===== src/rtl/aes_key_sched_ctrl.sv =====
// AES-128 key-schedule sequencer: drives the expansion core through NR rounds,
// captures every round key into a local store and serves them on a registered read port.
module aes_key_sched_ctrl #(
    parameter int NR = 10,
    parameter int KW = 128
) (
    input  logic          CLK,
    input  logic          RST_N,
    input  logic          start,
    input  logic          abort,
    input  logic [KW-1:0] key_in,
    output logic          busy,
    output logic          done,
    output logic          rk_valid,
    output logic          exp_load,
    output logic          exp_en,
    output logic [3:0]    exp_round_idx,
    output logic [KW-1:0] exp_key,
    input  logic [KW-1:0] exp_w,
    input  logic          rk_rd_en,
    input  logic [3:0]    rk_rd_addr,
    output logic [KW-1:0] rk_rd_data,
    output logic [2:0]    dbg_state
);

    // Handshake: start is a level sampled on the rising edge only in IDLE or DONE;
    // abort is sampled every edge and overrides start. There is no backpressure.

    typedef enum logic [2:0] {
        S_IDLE = 3'd0,
        S_LOAD = 3'd1,
        S_STEP = 3'd2,
        S_FIN  = 3'd3,
        S_DONE = 3'd4
    } state_t;

    localparam logic [3:0] LAST_IDX = 4'(NR - 1);
    localparam logic [3:0] MAX_IDX  = 4'(NR);

    state_t        state, state_nxt;
    logic [3:0]    cnt;
    logic          start_acc;
    logic          rk_we;
    logic [3:0]    rk_wa;
    logic [KW-1:0] rk_wd;
    logic [KW-1:0] rk_mem [0:NR];

    assign dbg_state = state;

    always_comb begin
        state_nxt     = state;
        start_acc     = 1'b0;
        busy          = 1'b0;
        exp_load      = 1'b0;
        exp_en        = 1'b0;
        exp_round_idx = 4'd0;
        case (state)
            S_IDLE, S_DONE: begin
                if (start) begin
                    start_acc = 1'b1;
                    state_nxt = S_LOAD;
                end
            end
            S_LOAD: begin
                busy      = 1'b1;
                exp_load  = 1'b1;
                state_nxt = S_STEP;
            end
            S_STEP: begin
                busy          = 1'b1;
                exp_en        = 1'b1;
                exp_round_idx = cnt;
                if (cnt == LAST_IDX) state_nxt = S_FIN;
            end
            S_FIN: begin
                busy      = 1'b1;
                state_nxt = S_DONE;
            end
            default: state_nxt = S_IDLE;
        endcase
        if (abort) begin
            state_nxt = S_IDLE;
            start_acc = 1'b0;
        end
    end

    // The core output lags its step by one cycle, so the key seen during step r
    // (r >= 1) is round key r; the final key arrives in FIN with cnt already at NR.
    always_comb begin
        rk_we = start_acc || (state == S_STEP && cnt != 4'd0) || (state == S_FIN);
        rk_wa = start_acc ? 4'd0 : cnt;
        rk_wd = start_acc ? key_in : exp_w;
    end

    always_ff @(posedge CLK or negedge RST_N) begin
        if (!RST_N) begin
            state      <= S_IDLE;
            cnt        <= 4'd0;
            exp_key    <= '0;
            rk_valid   <= 1'b0;
            done       <= 1'b0;
            rk_rd_data <= '0;
        end else begin
            state <= state_nxt;
            if (abort || state != S_STEP) cnt <= 4'd0;
            else if (cnt != MAX_IDX)      cnt <= cnt + 4'd1;
            if (start_acc) exp_key <= key_in;
            if (abort || start_acc)     rk_valid <= 1'b0;
            else if (state == S_FIN)    rk_valid <= 1'b1;
            done <= (state == S_FIN) && !abort;
            if (rk_rd_en) begin
                if (rk_valid && rk_rd_addr <= MAX_IDX) rk_rd_data <= rk_mem[rk_rd_addr];
                else                                   rk_rd_data <= '0;
            end
        end
    end

    // Store contents are never exposed unless rk_valid is set, so no reset is needed.
    always_ff @(posedge CLK) begin
        if (rk_we) rk_mem[rk_wa] <= rk_wd;
    end

endmodule


===== config.mk =====
export PLATFORM = asap7
export DESIGN_NAME = aes_key_sched_ctrl
export DESIGN_NICKNAME = d
export VERILOG_FILES = /design/src/rtl/aes_key_sched_ctrl.sv
export SDC_FILE = /design/constraint.sdc
export NUM_CORES = 2
export LEC_CHECK = 0
export BUFFER_PORTS_ARGS = -buffer_cell BUFx3_ASAP7_75t_R
export CAP_MARGIN = 15
export CORE_ASPECT_RATIO = 0.5
export CORE_MARGIN = 1.2
export CORE_UTILIZATION = 55
export CORNER = BC
export CTS_BUF_LIST = BUFx2_ASAP7_75t_R
export CTS_CLUSTER_DIAMETER = 30
export DETAILED_ROUTE_END_ITERATION = 7
export PLACE_DENSITY_LB_ADDON = 0.1
export RECOVER_POWER = 50
export SYNTH_ARGS = -nofsm -noshare
export SYNTH_HDL_FRONTEND = slang
export SYNTH_SLANG_ARGS = --single-unit

===== constraint.sdc =====
# times in ps, capacitances in fF
create_clock -name CLK -period 220 [get_ports CLK]
set_input_delay 44 -clock CLK [delete_from_list [all_inputs] [get_ports CLK]]
set_output_delay 44 -clock CLK [all_outputs]
set_load 5 [all_outputs]

==> impl_results.md <==
- Std-Cell Rows: 120
- Crit path arrival time: 258 ps
- Final hold viol count: 0
- H-tree lvl count: 5
- Drc violations: 0
- CTS root buf: BUFx2
- WL final: 38,180 um
- Fill count: 10,390
- Post-Syn Area: 1181 um2
- 1st-iter DRT viols: 2,067
- Peak supply drop: 7.891 mV
- Post-synth top area cell: DFFHQNx1
- Minimum clock period after layout: 302.2 ps
- Layout cell share with drive strength beyond 1: 54.57%
- Hold endpoint: rk_mem[6][77]
- Worst clock skew: 10.88 ps
- Share of the synthesized area in the top cell type: 34.76%
- Antenna diodes: 0
- Layout area overhead: 23.66%
- Reg2Reg Setup Slack: -46 ps
- Clock sink count: 1,673
- Vias in the first global route: 86,520
- Layout Cells excl Fill: 11,940
- Post-Layout Inst Area: 1460 um2
- Least-Margin Pin Slew: 198.9 ps
- Crit path kind: reg2out
- Failing checks: negative setup slack
- Leak: 1019 nW
- CP required: 176 ps
- Placed insts: 9,728
- Reg-to-Reg End: rk_mem[4][127]
- Count leader, synth: OA21x2
- Buffers on Ports: 532
- Gr usage total: 18.18%
- Max Slew Vio Count: 0
- R2r startpoint: dbg_state[1]
- Initial Util: 55.70%
- Maximum operating frequency: 3309 MHz
- Critical path launch point: dbg_state[1]
- Endpoints failing setup: 1,804
- Skew-Pair Late Insertion Delay: 116 ps
- Slew headroom: 37.83%
- IO Count: 533
- CTS Buf Count: 276
- Placed Area: 1274 um2
- Die height: 35.17 um
- Min-delay src: exp_w[77]
- Crit path launch type: flop
- Core Region: 2121 um2
- MaxCap Viol Count: 0
- Yosys reg bits: 1,673
- Period utilization: 137.4%
- Worst reg-to-reg path cell count: 11
- PnR worst setup slack: -82.25 ps
- CTS tree: built
- ANT nets after route: 0
- RSZ-0062 raised after global routing: true
- Routability Congestion: 0.6043
- Cell area power density: 19,310 nW/um2
- Clock tree buffer depth: 4
- Synth Instances: 8,553
- DP HPWL: 23,870 um
- Synth Flop Type: DFFHQNx1
- Routed WL per cell: 3.199 um
- Synth cell types: 34
- Fin nets: 11,630
- CP Capture Type: primary output
- Worst Hold Path Cells: 8
- Worst-path fanout max: 6
- Commonest cells in the netlist: OA21x2 (1,539), DFFHQNx1 (1,408), AO21x1 (787)
- Ys async rst share: 15.84%
- Drt pass-1 iters: 6
- Top cells by area, synth: DFFHQNx1 (35%), OA21x2 (13%), DFFASRHQNx1 (8.5%)
- Routed via count: 100,000
- Largest net degree at the start of global routing: 63
- Drt via density: 8.380
- Sequential area share after synthesis: 43.27%
- Hold Crit Class: in2reg
- First-pass GRT wire length: 53,530 um
- Outcome: finished with violations
- Global route overflow: 0
- Mean Syn Cell Area: 0.1381 um2
- Die width: 67.93 um
- Die area: 2389 um2
- Number of synthesis warnings: 1
- Clock-pin slew on the worst setup and hold paths: 22 ps
[per-layer routing]
layer / track usage (%) / up-vias / wire length [um]
M7: 0 / - / 0
M4: 5.545 / 1326 / 5846
M2: 41.87 / 54970 / 12570
M1: - / 34830 / -
M3: 37.16 / 8883 / 18290
M6: 0 / 2 / 16
M5: 4.287 / 14 / 1458
[cells in the final DEF (no fill, tap or decap), types with 122 or more instances in the layout]
master and count:
BUFx6f 404, BUFx2 1829, AO211x2 129, OA222x2 128
DFFHQNx1 1408, NAND2x1 772, AOI21x1 514, AND2x2 386
OR2x2 257, TIEHIx1 265, OA211x2 130, OR3x1 131
OA21x2 1539, OAI21x1 128, BUFx3 1166, AOI22x1 128
AO21x1 777, INVx1 624, AOI211x1 128, DFFASRHQNx1 265
AO21x2 122
[through the flow]
step	utilization (%)	worst slack (ps)	total power, mW	TNS [ps]	hold slack [ps]
2_1_floorplan	-	19.27	18.44	0	27.10
3_3_place_gp	60.09	-16.56	20.02	-8176	44.15
4_1_cts	68.05	-92.62	27.67	-34621	0.01177
3_5_place_dp	60.09	-17.23	20.05	-8275	44.31
5_1_grt	68.87	-100.6	28.77	-57064	0.1117
6_report	68.87	-82.25	28.20	-48343	13.00
[report_power, final]
group          total, mW  internal (mW)  switching, mW
Sequential          13.2           12.7          0.575
Combinational       7.84           4.01           3.83
Clock               7.12           2.72           4.40
Total               28.2           19.4           8.81
[critical path: stages (launching register included)]
cell and delay, ps:
DFFASRHQNx1 48, BUFx6f 18, INVx4 5, BUFx6f 11, AND3x4 25, AND2x4 18
BUFx6f 13
[state kept, by name, summed over array words and instances, names as in the netlist]
name        flops
rk_mem       1408
exp_key       128
rk_rd_data    128
cnt             4
dbg_state       3
done            1
rk_valid        1
[area by class of cell]
class | count | area (um2) | share of cell area (%)
clock inverter | 31 | 1.764 | 0.1208
timing repair buffer | 3055 | 287.3 | 19.67
inverter | 654 | 29.22 | 2.001
tie | 265 | 11.59 | 0.7937
clock buffer | 456 | 33.24 | 2.276
tap | 362 | 10.56 | 0.7228
multi-input combinational | 5440 | 575.8 | 39.43
sequential | 1673 | 511.0 | 34.99
[cells by family after synthesis]
logic type / after synthesis / share of synthesized area, %
AOI/OAI and AO/OA: 3723 / 35.64
and+or+nand+nor: 1715 / 12.89
DFF: 1673 / 43.27
buffers and inverters: 1440 / 8.181
xor gates and xnor gates: 1 / 0.01358
other: 1 / 0.003703
[worst max-delay path by stage]
| stage | end | slack [ps] |
|---|---|---|
| after floorplan | rk_mem[5][108] | 19 |
| after global placement | rk_mem[9][117] | -17 |
| after detailed placement | rk_mem[9][121] | -17 |
| after CTS | exp_round_idx[2] | -93 |
| after global routing | exp_round_idx[2] | -101 |
| final | exp_round_idx[2] | -82 |
[timing repair]
action,in CTS,in global routing
hold buffers,1345,14
endpoints found under the hold margin,1794,18
gates resized for setup,275,178
cloned,33,16
setup endpoints to repair,1369,1789
setup buffers,227,105
pin swaps,99,199
No activity file was read; power rests on OpenSTA's default activity.
